$ cat src/rtl/frame_ecc_reader_if.sv
// rtl/frame_ecc_reader_if.sv - frame-store read/write port bundle for the ECC scrubber
interface frame_ecc_reader_if #(
    parameter int ADDR_W = 7
) ();
    logic              rd_req;
    logic [ADDR_W-1:0] rd_addr;
    logic              rd_ack;
    logic [38:0]       rd_data;
    logic              wr_req;
    logic [ADDR_W-1:0] wr_addr;
    logic [38:0]       wr_data;
    logic              wr_ack;

    // Scrubber side: issues requests, receives acks and read data.
    modport master (
        output rd_req, rd_addr, wr_req, wr_addr, wr_data,
        input  rd_ack, rd_data, wr_ack
    );

    // Frame-store side.
    modport slave (
        input  rd_req, rd_addr, wr_req, wr_addr, wr_data,
        output rd_ack, rd_data, wr_ack
    );
endinterface

$ cat src/rtl/frame_ecc_reader.sv
// rtl/frame_ecc_reader.sv - SECDED(39,32) frame-store scrubber with write-back of single-bit errors
module frame_ecc_reader #(
    parameter int NUM_FRAMES      = 16,
    parameter int WORDS_PER_FRAME = 8,
    parameter int ADDR_W          = 7,
    parameter int TIMEOUT_CYC     = 255,
    parameter int CNT_W           = 16
) (
    input  logic                 clk_100mhz,
    input  logic                 rst_n,
    input  logic                 scrub_start,
    frame_ecc_reader_if.master   store,
    output logic                 busy,
    output logic                 done,
    output logic [CNT_W-1:0]     corr_cnt,
    output logic [CNT_W-1:0]     uncorr_cnt,
    output logic                 err_valid,
    output logic [ADDR_W-1:0]    err_addr,
    output logic                 timeout_err,
    output logic                 overrun
);

    localparam int                TOTAL     = NUM_FRAMES * WORDS_PER_FRAME;
    localparam logic [ADDR_W-1:0] LAST_ADDR = ADDR_W'(TOTAL - 1);
    localparam int                WAIT_W    = $clog2(TIMEOUT_CYC + 1);
    // The abort fires on the cycle the wait count would reach TIMEOUT_CYC.
    localparam logic [WAIT_W-1:0] TMO_LAST  = WAIT_W'(TIMEOUT_CYC - 1);

    typedef enum logic [2:0] {
        S_IDLE,
        S_RD,
        S_CHK,
        S_WR,
        S_NXT,
        S_DONE
    } state_t;

    state_t            state;
    logic [ADDR_W-1:0] addr;
    logic [WAIT_W-1:0] wait_cnt;
    logic [38:0]       word_q;

    logic [5:0]        syn;
    logic              par;
    logic              clean;
    logic              correctable;
    logic [38:0]       fixed_word;

    // Decode the captured codeword: syndrome over positions 1..38 and overall parity.
    // Flipping bit 'syn' also covers the bit-0 case because syn is 0 there.
    always_comb begin
        syn = '0;
        for (int i = 1; i < 39; i++) begin
            if (word_q[i]) begin
                syn = syn ^ 6'(i);
            end
        end
        par         = ^word_q;
        clean       = (syn == 6'd0) && !par;
        correctable = par && (syn <= 6'd38);
        fixed_word  = word_q ^ (39'd1 << syn);
    end

    // Scrub sequencer: walks every word, classifies it, writes back fixable ones.
    always_ff @(posedge clk_100mhz) begin
        if (!rst_n) begin
            state         <= S_IDLE;
            addr          <= '0;
            wait_cnt      <= '0;
            word_q        <= '0;
            store.rd_req  <= 1'b0;
            store.rd_addr <= '0;
            store.wr_req  <= 1'b0;
            store.wr_addr <= '0;
            store.wr_data <= '0;
            busy          <= 1'b0;
            done          <= 1'b0;
            corr_cnt      <= '0;
            uncorr_cnt    <= '0;
            err_valid     <= 1'b0;
            err_addr      <= '0;
            timeout_err   <= 1'b0;
            overrun       <= 1'b0;
        end else begin
            // Any start outside IDLE (DONE included) is dropped but remembered.
            if (scrub_start && state != S_IDLE) begin
                overrun <= 1'b1;
            end

            case (state)
                S_IDLE: begin
                    if (scrub_start) begin
                        corr_cnt      <= '0;
                        uncorr_cnt    <= '0;
                        err_valid     <= 1'b0;
                        err_addr      <= '0;
                        timeout_err   <= 1'b0;
                        overrun       <= 1'b0;
                        addr          <= '0;
                        busy          <= 1'b1;
                        store.rd_req  <= 1'b1;
                        store.rd_addr <= '0;
                        wait_cnt      <= '0;
                        state         <= S_RD;
                    end
                end

                S_RD: begin
                    if (store.rd_ack) begin
                        store.rd_req <= 1'b0;
                        word_q       <= store.rd_data;
                        state        <= S_CHK;
                    end else if (wait_cnt == TMO_LAST) begin
                        store.rd_req <= 1'b0;
                        timeout_err  <= 1'b1;
                        done         <= 1'b1;
                        busy         <= 1'b0;
                        state        <= S_DONE;
                    end else begin
                        wait_cnt <= wait_cnt + WAIT_W'(1);
                    end
                end

                S_CHK: begin
                    if (clean) begin
                        state <= S_NXT;
                    end else if (correctable) begin
                        if (corr_cnt != '1) begin
                            corr_cnt <= corr_cnt + CNT_W'(1);
                        end
                        store.wr_req  <= 1'b1;
                        store.wr_addr <= addr;
                        store.wr_data <= fixed_word;
                        wait_cnt      <= '0;
                        state         <= S_WR;
                    end else begin
                        if (uncorr_cnt != '1) begin
                            uncorr_cnt <= uncorr_cnt + CNT_W'(1);
                        end
                        if (!err_valid) begin
                            err_valid <= 1'b1;
                            err_addr  <= addr;
                        end
                        state <= S_NXT;
                    end
                end

                S_WR: begin
                    if (store.wr_ack) begin
                        store.wr_req <= 1'b0;
                        state        <= S_NXT;
                    end else if (wait_cnt == TMO_LAST) begin
                        store.wr_req <= 1'b0;
                        timeout_err  <= 1'b1;
                        done         <= 1'b1;
                        busy         <= 1'b0;
                        state        <= S_DONE;
                    end else begin
                        wait_cnt <= wait_cnt + WAIT_W'(1);
                    end
                end

                S_NXT: begin
                    if (addr == LAST_ADDR) begin
                        done  <= 1'b1;
                        busy  <= 1'b0;
                        state <= S_DONE;
                    end else begin
                        addr          <= addr + ADDR_W'(1);
                        store.rd_req  <= 1'b1;
                        store.rd_addr <= addr + ADDR_W'(1);
                        wait_cnt      <= '0;
                        state         <= S_RD;
                    end
                end

                S_DONE: begin
                    done  <= 1'b0;
                    state <= S_IDLE;
                end

                default: begin
                    state <= S_IDLE;
                end
            endcase
        end
    end

endmodule

$ cat src/flat_wrapper.sv
// flat-port wrapper written by rule: the top's interface ports become plain ports
module frame_ecc_reader_flat 
#(
    parameter int NUM_FRAMES      = 16,
    parameter int WORDS_PER_FRAME = 8,
    parameter int ADDR_W          = 7,
    parameter int TIMEOUT_CYC     = 255,
    parameter int CNT_W           = 16
)
  (clk_100mhz, rst_n, scrub_start, busy, done, corr_cnt, uncorr_cnt, err_valid, err_addr, timeout_err, overrun, store_rd_req, store_rd_addr, store_wr_req, store_wr_addr, store_wr_data, store_rd_ack, store_rd_data, store_wr_ack);
  frame_ecc_reader_if #(.ADDR_W(ADDR_W)) store_i ();
  input  logic clk_100mhz;
  input  logic rst_n;
  input  logic scrub_start;
  output logic busy;
  output logic done;
  output logic [CNT_W-1:0] corr_cnt;
  output logic [CNT_W-1:0] uncorr_cnt;
  output logic err_valid;
  output logic [ADDR_W-1:0] err_addr;
  output logic timeout_err;
  output logic overrun;
  output wire logic [$bits(store_i.rd_req)-1:0] store_rd_req;
  output wire logic [$bits(store_i.rd_addr)-1:0] store_rd_addr;
  output wire logic [$bits(store_i.wr_req)-1:0] store_wr_req;
  output wire logic [$bits(store_i.wr_addr)-1:0] store_wr_addr;
  output wire logic [$bits(store_i.wr_data)-1:0] store_wr_data;
  input wire logic [$bits(store_i.rd_ack)-1:0] store_rd_ack;
  input wire logic [$bits(store_i.rd_data)-1:0] store_rd_data;
  input wire logic [$bits(store_i.wr_ack)-1:0] store_wr_ack;
  assign store_rd_req = store_i.rd_req;
  assign store_rd_addr = store_i.rd_addr;
  assign store_wr_req = store_i.wr_req;
  assign store_wr_addr = store_i.wr_addr;
  assign store_wr_data = store_i.wr_data;
  assign store_i.rd_ack = store_rd_ack;
  assign store_i.rd_data = store_rd_data;
  assign store_i.wr_ack = store_wr_ack;
  frame_ecc_reader #(.NUM_FRAMES(NUM_FRAMES), .WORDS_PER_FRAME(WORDS_PER_FRAME), .ADDR_W(ADDR_W), .TIMEOUT_CYC(TIMEOUT_CYC), .CNT_W(CNT_W)) u_core (.clk_100mhz(clk_100mhz), .rst_n(rst_n), .scrub_start(scrub_start), .store(store_i), .busy(busy), .done(done), .corr_cnt(corr_cnt), .uncorr_cnt(uncorr_cnt), .err_valid(err_valid), .err_addr(err_addr), .timeout_err(timeout_err), .overrun(overrun));
endmodule
$ cat config.mk
export PLATFORM = ihp-sg13g2
export DESIGN_NAME = frame_ecc_reader_flat
export DESIGN_NICKNAME = d
export VERILOG_FILES = /design/src/rtl/frame_ecc_reader_if.sv /design/src/rtl/frame_ecc_reader.sv /design/src/flat_wrapper.sv
export SDC_FILE = /design/constraint.sdc
export NUM_CORES = 1
export LEC_CHECK = 0
export CORE_MARGIN = 30
export CORE_UTILIZATION = 63
export CTS_CLUSTER_SIZE = 6
export DETAILED_ROUTE_END_ITERATION = 8
export DONT_BUFFER_PORTS = 1
export HOLD_SLACK_MARGIN = 0.15
export PLACE_DENSITY = 0.92
export SYNTH_ARGS = -nofsm -noshare
export SYNTH_HDL_FRONTEND = slang
export SYNTH_SLANG_ARGS = --single-unit
$ cat constraint.sdc
create_clock -name clk_100mhz -period 4.19 [get_ports clk_100mhz]
set_input_delay 0.6285 -clock clk_100mhz [delete_from_list [all_inputs] [get_ports clk_100mhz]]
set_output_delay 0.6285 -clock clk_100mhz [all_outputs]
set_load 0.01 [all_outputs]
* Word-level counts from Yosys, hierarchy flattened
Index checks and enable logic that the tools add are counted.
** Word-level totals
- Bits in registers :: 149
- Input port bits :: 44
- Output and inout bits :: 99
- Word-level logic and storage cells :: 212
** Cells by class
- Add/sub/neg operators :: 4
- Order comparisons :: 1
- Equality and inequality tests :: 22
- Shifts and indexed selects :: 1
- Mux-type cells :: 100
- Bitwise logic cells :: 39
- Reductions and logical operators :: 29
** Operator list (count)
- $mux W16 :: 7
- $mux W5 :: 16
- $pmux W16 S2 :: 2
- $mux W8 :: 7
- $mux W6 :: 7
- $pmux W8 S5 :: 1
- $not A3 Y3 :: 13
- $reduce_xor A39 Y1 :: 1
- $shl A1 B6 Y39 const A :: 1
- $xor A39 B39 Y39 :: 1
- $mux W7 :: 5
- $mux W3 :: 11
- $add A16 B1 Y16 const B :: 2
- $mux W4 :: 8
- $ne A16 B16 Y1 const B :: 2
- $pmux W7 S2 :: 2
- $not A2 Y2 :: 13
- $mux W1 :: 25
- $not A4 Y4 :: 5
- $reduce_and A4 Y1 :: 5
- $reduce_and A5 Y1 :: 4
- $pmux W3 S5 :: 1
- $ne A2 B2 Y1 const B :: 7
- $reduce_bool A3 Y1 :: 3
- 27 further kinds :: 47

* Logic depth before layout (Yosys ltp)
Gate-level depths: netlist (run 1).
- Depth in word-level cells :: 75
- Mapped depth :: 15
- Depth with buffers taken out :: 10

* Worst setup path after synthesis (run 1)
Ideal clock, no wire load.
- Path type :: register to register
- From :: reg u_core.word_q[35]
- To :: reg u_core.uncorr_cnt[5]
- Setup time :: 0.119 ns
- Arrival time :: 1.864 ns
- Required time :: 4.071 ns
- Path slack :: 2.207 ns
- Stages on the path, launching flop included :: 13
- Path buffers :: 2
- Clock period less this slack :: 1.983 ns
- Path through :: dfrbpq_1 -> xor2_1 -> xnor2_1 -> xnor2_1 -> xnor2_1 -> xor2_1 -> nand3_1 -> buf_4 -> a221oi_1 -> buf_4 -> nand4_1 -> a21o_1 -> a21o_1
** On the way
- Longest elaborated chain between the ends :: 11
- Elaborated cells on any way between the ends :: 16
** RTL lines
- from (decl) :: line frame_ecc_reader.sv:41 : logic [38:0] word_q;
- from (signal assigned) :: line frame_ecc_reader.sv:111 : word_q <= store.rd_data;
- $mux W6 :: line frame_ecc_reader.sv:54 : if (word_q[i]) begin
- $not A2 Y2 (no source line)
- $mux W6 :: line frame_ecc_reader.sv:54
- $not A3 Y3 (no source line)
- $mux W6 :: line frame_ecc_reader.sv:54
- $not A3 Y3 (no source line)
- $mux W6 :: line frame_ecc_reader.sv:54
- $le A6 B6 Y1 or $logic_not A6 Y1 (tied branches) :: line frame_ecc_reader.sv:60, frame_ecc_reader.sv:59
- $logic_and A1 B1 Y1 (on tied branches) :: line frame_ecc_reader.sv:60, frame_ecc_reader.sv:59
- $ne A2 B2 Y1 (no source line)
- $reduce_and A5 Y1 (no source line) *
- to (signal assigned) :: line frame_ecc_reader.sv:138 : uncorr_cnt <= uncorr_cnt + CNT_W'(1);
- to (decl) :: line frame_ecc_reader.sv:16 : output logic [CNT_W-1:0] uncorr_cnt,
Every way passes the cells marked *; elsewhere a longest branch is shown, timed or not.
A chain may end at the register's enable or synchronous reset.

* Final worst setup path (run 1)
- From :: reg u_core.word_q[27]
- To :: reg u_core.store.wr_data[11] (netlist name)
** On the way
- Longest elaborated chain between the ends :: 21
- Elaborated cells on any way between the ends :: 31
** RTL lines
- branches (longest 21 deep; another with $mux W6)
Parallel ways; which one is timed is not known.

==> results.py, run 1 <==
metrics = {
    "logic_synthesis": {
        "synth_compound_area_share_pct": 8.10,
        "synthFlopType": "dfrbpq_1",
        "netlist.area_leader.share_pct": 47.9,
        "yosysWarnings": 1,
        "synth_top_area_cell": "dfrbpq_1",
        "muxShareOfSynthArea_pct": 4.88,
        "ys_ff_latch": 149,
        "synth-simple-area-share_pct": 23.3,
        "ys_types": 32,
        "syn_inst": 941,
        "syn_area_sq_um": 15300,
        "synth-xor-area-share_pct": 11.0,
        "yosysSeqAreaShare_pct": 47.9,
        "synth_area_leaders": "dfrbpq_1 48%, xnor2_1 8.9%, nor2_1 5.9%, mux2_1 4.9%, nor3_1 4.0%",
        "syn_area_per_cell_sq_um": 16.2,
        "synth_comb_area_leader": "simple AND/OR/NAND/NOR gates",
    },
    "floorplanning": {
        "die_w_um": 216,
        "core_sq_um": 24000,
        "pin_count": 143,
        "fp.dieArea_sq_um": 46500,
        "start_util_pct": 63.5,
        "fp-row-count": 41,
        "fp.dieH_um": 216,
        "tapCellCount": 0,
    },
    "clocking": {
        "clock_path_buffers": 3,
        "clkSlewWorstSetupHoldPaths_ns": 0.03,
        "post_cts_resize_count": 0,
        "root_buffer": "buf_8",
        "cts_made_buffers": 49,
        "cts.sinks": 149,
        "ctsHoldBuffers": 0,
        "cts_setup_buffers": 0,
        "cts_max_level": 5,
        "cts_tree": "built",
        "clock_latency_ns": 0.38,
    },
    "timing": {
        "setup_viol": 0,
        "setup_slack_ns": 1.10,
        "tns_ns": 0,
        "relSlewSlack_pct": 73.6,
        "worstMarginPinSlew_ns": 0.662,
        "drv_slew": 0,
        "hold_violations": 0,
        "period_share_pct": 73.7,
        "drv_fanout": 1,
        "fin_crit_ns": 3.09,
        "rsz0062_at_grt": "false",
        "fin_worst_skew_ns": 0.0127,
        "clock.fmax_mhz": 324,
    },
    "placed_design": {
        "placed_area_sq_um": 16000,
        "dpl.cell_count": 1067,
        "gp_congestion": 0.538,
        "pre_cts_slack_ns": 1.26,
        "port_buffers": 0,
        "dp_hpwl_mm": 26.0,
    },
    "routing": {
        "num_vias": 6919,
        "drtIter0Drc": 419,
        "drcViolationCount": 0,
        "wl_per_cell_um": 30.3,
        "detail-route-antenna-nets": 0,
        "routed_wl_mm": 34.1,
        "dr.pass1.iters": 5,
        "via_per_inst": 6.14,
    },
    "global_routing": {
        "grt_overflow": 0,
        "grt_use_total_pct": 9.78,
        "grt_max_degree": 50,
        "antenna_found_initial": 0,
        "grt_pass1_wl_mm": 50.6,
        "grt_pass1_vias": 6934,
    },
    "pwr": {
        "leakage_nw": 511,
        "power_density_nw_per_um2": 257,
        "ir_drop_uv": 5010,
    },
    "setup_path": {
        "cp_slowest_cell": "nand3_1",
        "crit_family": "XOR/XNOR gates",
        "endpoint_kind": "flop",
        "cp_num_buf_inv": 4,
        "required_ns": 4.43,
        "cp_cell_sequence": "xor2_1 -> xnor2_1 -> xnor2_1 -> xnor2_1 -> xnor2_1 -> nand3_1 -> a22oi_1 -> nand2b_1 -> buf_1 -> buf_1 -> buf_1 -> buf_1 -> nor2_1 -> nor3_1",
        "critical_path_class": "reg -> reg",
        "critPathMaxFanout": 8,
        "worstPathArrival_ns": 3.32,
        "cp-start-kind": "flop",
        "slowest_delay_ns": 0.39,
    },
    "cells_and_area": {
        "num_antenna_cells": 0,
        "seq_area_sq_um": 7300,
        "stdcell_count": 1127,
        "nets": 1162,
        "multi_input_area_sq_um": 7220,
        "nFillCells": 1029,
        "final_layout_size_suffix_gt1_share_pct": 4.53,
        "area_growth_syn_to_layout_pct": 15.4,
        "fin_area_sq_um": 17600,
    },
    "min_path": {
        "hp-class": "reg -> reg",
    },
    "run": {
        "maxCapViolCount": 0,
    },
    "status": {
        "violations": "fanout limit",
        "run_status": "finished, violations left",
    },
}
==> Yosys cell counts, types with 3 or more instances <==
library cell,number
dfrbpq_1,149
a21oi_1,38
nand2b_1,20
nor4_1,5
and3_1,5
buf_8,4
nor3_1,68
xnor2_1,94
mux2_1,41
or2_1,11
nand2_1,83
and2_1,53
buf_1,44
nor2b_1,8
buf_2,14
nor2_1,124
nand4_1,6
buf_4,5
nand3b_1,4
or3_1,3
nand3_1,23
xor2_1,22
a21o_1,20
o21ai_1,57
a22oi_1,7
and4_1,6
inv_1,21
==> kinds of logic (layout without fill, tap and decap cells) <==
| family | Yosys count | after routing |
|---|---|---|
| other | 1 | 149 |
| multiplexers | 41 | 41 |
| AO/OA/AOI/OAI | 125 | 125 |
| XOR/XNOR | 116 | 116 |
| buffers and inverters | 88 | 126 |
| AND/OR/NAND/NOR | 421 | 421 |
| flip-flops | 149 | 149 |
==> registers in the layout (all words and copies together), names as in the netlist <==
| signal | cells |
|---|---|
| u_core.done | 1 |
| u_core.timeout_err | 1 |
| u_core.corr_cnt | 16 |
| u_core.store.wr_addr | 7 |
| u_core.store.wr_req | 1 |
| u_core.err_valid | 1 |
| u_core.store.rd_addr | 7 |
| u_core.store.rd_req | 1 |
| u_core.store.wr_data | 39 |
| u_core.overrun | 1 |
| u_core.busy | 1 |
| u_core.word_q | 39 |
| u_core.uncorr_cnt | 16 |
| u_core.err_addr | 7 |
| u_core.wait_cnt | 8 |
| u_core.state | 3 |
==> worst register-to-register path, stage delays in order (launching register included) <==
cell and delay [ns]:
dfrbpq_1 0.24, xor2_1 0.18, xnor2_1 0.21, xnor2_1 0.15, xnor2_1 0.12, xnor2_1 0.29
nand3_1 0.39, a22oi_1 0.33, nand2b_1 0.24, buf_1 0.18, buf_1 0.15, buf_1 0.14
buf_1 0.17, nor2_1 0.08, nor3_1 0.10
==> path summary, 6_finish.rpt <==
check / cells after the start / slack (ns) / endpoint / startpoint
max reg2reg: 14 / 1.10 / u_core.store.wr_data[11] / u_core.word_q[27]
min: 2 / 0.33 / u_core.wait_cnt[7] / u_core.wait_cnt[7]
min reg2reg: 2 / 0.33 / u_core.wait_cnt[7] / u_core.wait_cnt[7]
max: 14 / 1.10 / u_core.store.wr_data[11] / u_core.word_q[27]
==> per-layer routing <==
metal,wire length [um],global-route usage (%)
Metal5,10,0
Metal3,15600,15.9
Metal4,1680,0.317
Metal2,16900,23.8
==> power breakdown <==
part | switching (mW) | internal, mW
Combinational | 0.512 | 0.279
Sequential | 0.0624 | 2.02
Clock | 0.502 | 1.14
==> layout make-up <==
type,instances,share of cell area [%]
multi-input combinational,703,41.0
tie,149,6.14
inverter,21,0.649
clock buffer,49,8.55
timing repair buffer,45,1.86
clock inverter,11,0.340
sequential,149,41.5
==> through the flow <==
| stage | util [%] | power [mW] | hold slack [ns] |
|---|---|---|---|
| floorplan | - | 2.70 | 0.290 |
| global placement | 66.7 | 2.82 | 0.311 |
| detailed placement | 66.7 | 2.85 | 0.316 |
| CTS | 73.3 | 4.51 | 0.323 |
| global route | 73.3 | 4.66 | 0.349 |
| finish | 73.3 | 4.52 | 0.330 |
==> layout by cell type (no fill, tap or decap), types with 6 or more instances in the layout <==
master | synthesis | layout
nand3_1 | 23 | 23
nand4_1 | 6 | 6
xor2_1 | 22 | 22
a22oi_1 | 7 | 7
nand2b_1 | 20 | 20
and2_1 | 53 | 53
xnor2_1 | 94 | 94
o21ai_1 | 57 | 57
nor2b_1 | 8 | 8
mux2_1 | 41 | 41
a21oi_1 | 38 | 38
buf_1 | 44 | 45
buf_16 | 0 | 16
nor3_1 | 68 | 68
and4_1 | 6 | 6
dfrbpq_1 | 149 | 149
nor2_1 | 124 | 124
or2_1 | 11 | 11
a21o_1 | 20 | 20
buf_8 | 4 | 33
inv_1 | 21 | 32
nand2_1 | 83 | 83
tiehi | 1 | 149
No activity file was read; power rests on OpenSTA's default activity.
==> inputs of run 2 (changes only) <==
ABC_AREA = 1   (was not set)
CORE_UTILIZATION = 57   (was 63)
PLACE_DENSITY = 0.88   (was 0.92)
clock period = 2.8 ns   (was 4.19 ns; I/O delays follow)
==> results.py, run 2 <==
metrics = {
    "status": {
        "run_status": "finished, violations left",
        "violations": "fanout limit",
    },
    "floorplanning": {
        "pin_count": 143,
        "core_sq_um": 28900,
        "fp-row-count": 45,
        "start_util_pct": 57.3,
        "fp.dieArea_sq_um": 53100,
        "fp.dieH_um": 230,
        "tapCellCount": 0,
        "die_w_um": 230,
    },
    "clocking": {
        "root_buffer": "buf_8",
        "cts_made_buffers": 49,
        "post_cts_resize_count": 0,
        "clkSlewWorstSetupHoldPaths_ns": 0.03,
        "cts_tree": "built",
        "cts_setup_buffers": 0,
        "clock_path_buffers": 3,
        "ctsHoldBuffers": 1,
        "cts_max_level": 5,
        "cts.sinks": 149,
        "clock_latency_ns": 0.37,
    },
    "cells_and_area": {
        "num_antenna_cells": 0,
        "mostFrequentLayoutCell": "nand2_1",
        "final_cell_mix": "177 x nand2_1, 149 x dfrbpq_1, 149 x tiehi",
        "area_growth_syn_to_layout_pct": 14.2,
        "reg_top3": "u_core.store.wr_data x39, u_core.word_q x39",
        "final_layout_size_suffix_gt1_share_pct": 7.05,
        "nets": 1396,
    },
    "routing": {
        "num_vias": 8086,
        "via_per_inst": 5.94,
        "drcViolationCount": 0,
        "dr.pass1.iters": 4,
        "drtIter0Drc": 417,
        "drt-metal2-wl_mm": 17.5,
        "detail-route-antenna-nets": 0,
        "wl_metal4_mm": 1.79,
        "wl_per_cell_um": 26.3,
        "routed_wl_mm": 35.7,
        "dr_wl_metal3_mm": 16.4,
    },
    "pwr": {
        "power_density_nw_per_um2": 574,
        "leakage_nw": 746,
        "ir_drop_uv": 11900,
    },
    "placed_design": {
        "dp_hpwl_mm": 28.2,
        "port_buffers": 0,
        "pre_cts_slack_ns": 0.335,
        "gp_congestion": 0.543,
    },
    "logic_synthesis": {
        "yosysWarnings": 1,
        "syn_inst": 1162,
        "synth_top_area_cell": "dfrbpq_1",
        "synthTopCellsByCount": "177 x nand2_1, 149 x dfrbpq_1, 137 x a21oi_1",
        "netlist.area_leader.share_pct": 44.1,
        "ys_types": 33,
        "syn_area_per_cell_sq_um": 14.2,
        "ys_ff_latch": 149,
        "yosysMostFrequentCell": "nand2_1",
        "synthFlopType": "dfrbpq_1",
        "yosysSeqAreaShare_pct": 44.1,
        "syn_area_sq_um": 16500,
        "synth_area_leaders": "dfrbpq_1 44%, xnor2_1 8.9%, nand2_1 7.8%, a21oi_1 7.5%, o21ai_1 5.1%",
    },
    "timing": {
        "clock.fmax_mhz": 396,
        "worstMarginPinSlew_ns": 0.514,
        "hold_violations": 0,
        "relSlewSlack_pct": 79.5,
        "tns_ns": 0,
        "setup_slack_ns": 0.278,
        "fin_crit_ns": 2.52,
        "fin_worst_skew_ns": 0.00692,
        "period_share_pct": 90.1,
        "rsz0062_at_grt": "false",
        "setup_viol": 0,
        "drv_slew": 0,
        "drv_fanout": 1,
    },
    "global_routing": {
        "grt_pass1_wl_mm": 54.0,
        "grt_overflow": 0,
        "grt_use_total_pct": 8.94,
        "grt_max_degree": 110,
        "grt_pass1_vias": 7821,
        "antenna_found_initial": 0,
    },
    "min_path": {
        "hp-class": "in -> reg",
    },
    "setup_path": {
        "cp.depth": 17,
        "cp_slowest_cell": "dfrbpq_1",
        "reg2reg_depth": 17,
        "endpoint_kind": "flop",
        "r2r-start": "u_core.word_q[27]",
        "r2r_end": "u_core.store.wr_data[7]",
        "crit_family": "simple AND/OR/NAND/NOR gates",
        "r2r_slack_ns": 0.28,
        "crit_end": "u_core.store.wr_data[7]",
        "cp_num_buf_inv": 3,
        "required_ns": 3.04,
        "worstPathArrival_ns": 2.76,
        "slowest_delay_ns": 0.28,
        "critPathMaxFanout": 8,
        "crit_path_frequent_cell": "nand2_1",
        "cp-startpoint": "u_core.word_q[27]",
        "cp-start-kind": "flop",
        "critical_path_class": "reg -> reg",
        "cp_cell_sequence": "xnor2_1 -> xnor2_1 -> nand2_1 -> nand2_1 -> nand2b_1 -> nand3_1 -> nand2_1 -> nand3_1 -> nand2_2 -> nand2_2 -> nand2_1 -> nor2_1 -> buf_1 -> buf_1 -> buf_1 -> o21ai_1 -> a21oi_1",
    },
    "run": {
        "maxCapViolCount": 0,
    },
}
[run 2: worst min-delay path by stage]
stage,startpoint,endpoint,slack (ns),depth (start not counted)
global route,store_rd_data[24],u_core.word_q[24],0.15,2
floorplan,u_core.wait_cnt[3],u_core.wait_cnt[3],0.28,2
detailed placement,u_core.wait_cnt[7],u_core.wait_cnt[7],0.30,2
finish,rst_n,u_core.store.wr_data[0],0.16,2
global placement,u_core.wait_cnt[3],u_core.wait_cnt[3],0.29,2
CTS,store_rd_data[8],u_core.word_q[8],0.15,2
[run 2: report_power, final]
group          internal (mW)  switching (mW)  total [mW]
clock                   1.70           0.759        2.46
sequential              3.70           0.472        4.17
combinational           1.37            2.85        4.22
total                   6.77            4.08        10.8
[run 2: layout make-up]
cell class / instances / area [sq um]
clock buffers: 49 / 1500
clock inverters: 11 / 59.9
fillers: 1366 / 10000
inverters: 122 / 675
multi-input cells: 821 / 7810
flip-flops and latches: 149 / 7300
tie cells: 149 / 1080
repair buffers: 60 / 472
[run 2: routing by layer]
layer | vias to the layer above | share of wire (%) | track usage [%]
Metal1 | 4128 | - | -
Metal2 | 3667 | 49 | 21.5
Metal3 | 286 | 46 | 14.7
Metal4 | 5 | 5.0 | 0.362
Metal5 | - | 0.13 | 0
[run 2: through the flow]
stage / area (sq um) / hold WS, ns / instances / utilization [%] / power (mW)
floorplan: 17600 / 0.285 / 1310 / - / 7.30
global placement: 17300 / 0.294 / 1298 / 59.8 / 8.12
detailed placement: 17300 / 0.298 / 1298 / 59.8 / 8.28
CTS: 18900 / 0.150 / 1359 / 65.3 / 10.8
global route: 18900 / 0.153 / 1361 / 65.4 / 11.5
finish: 18900 / 0.159 / 1361 / 65.4 / 10.8
[run 2: cell families after synthesis]
logic type,synth area share (%)
buf+inv,8.67
other cells,0.0439
compound gates,12.9
simple gates,23.5
flops,44.1
xor+xnor,10.7
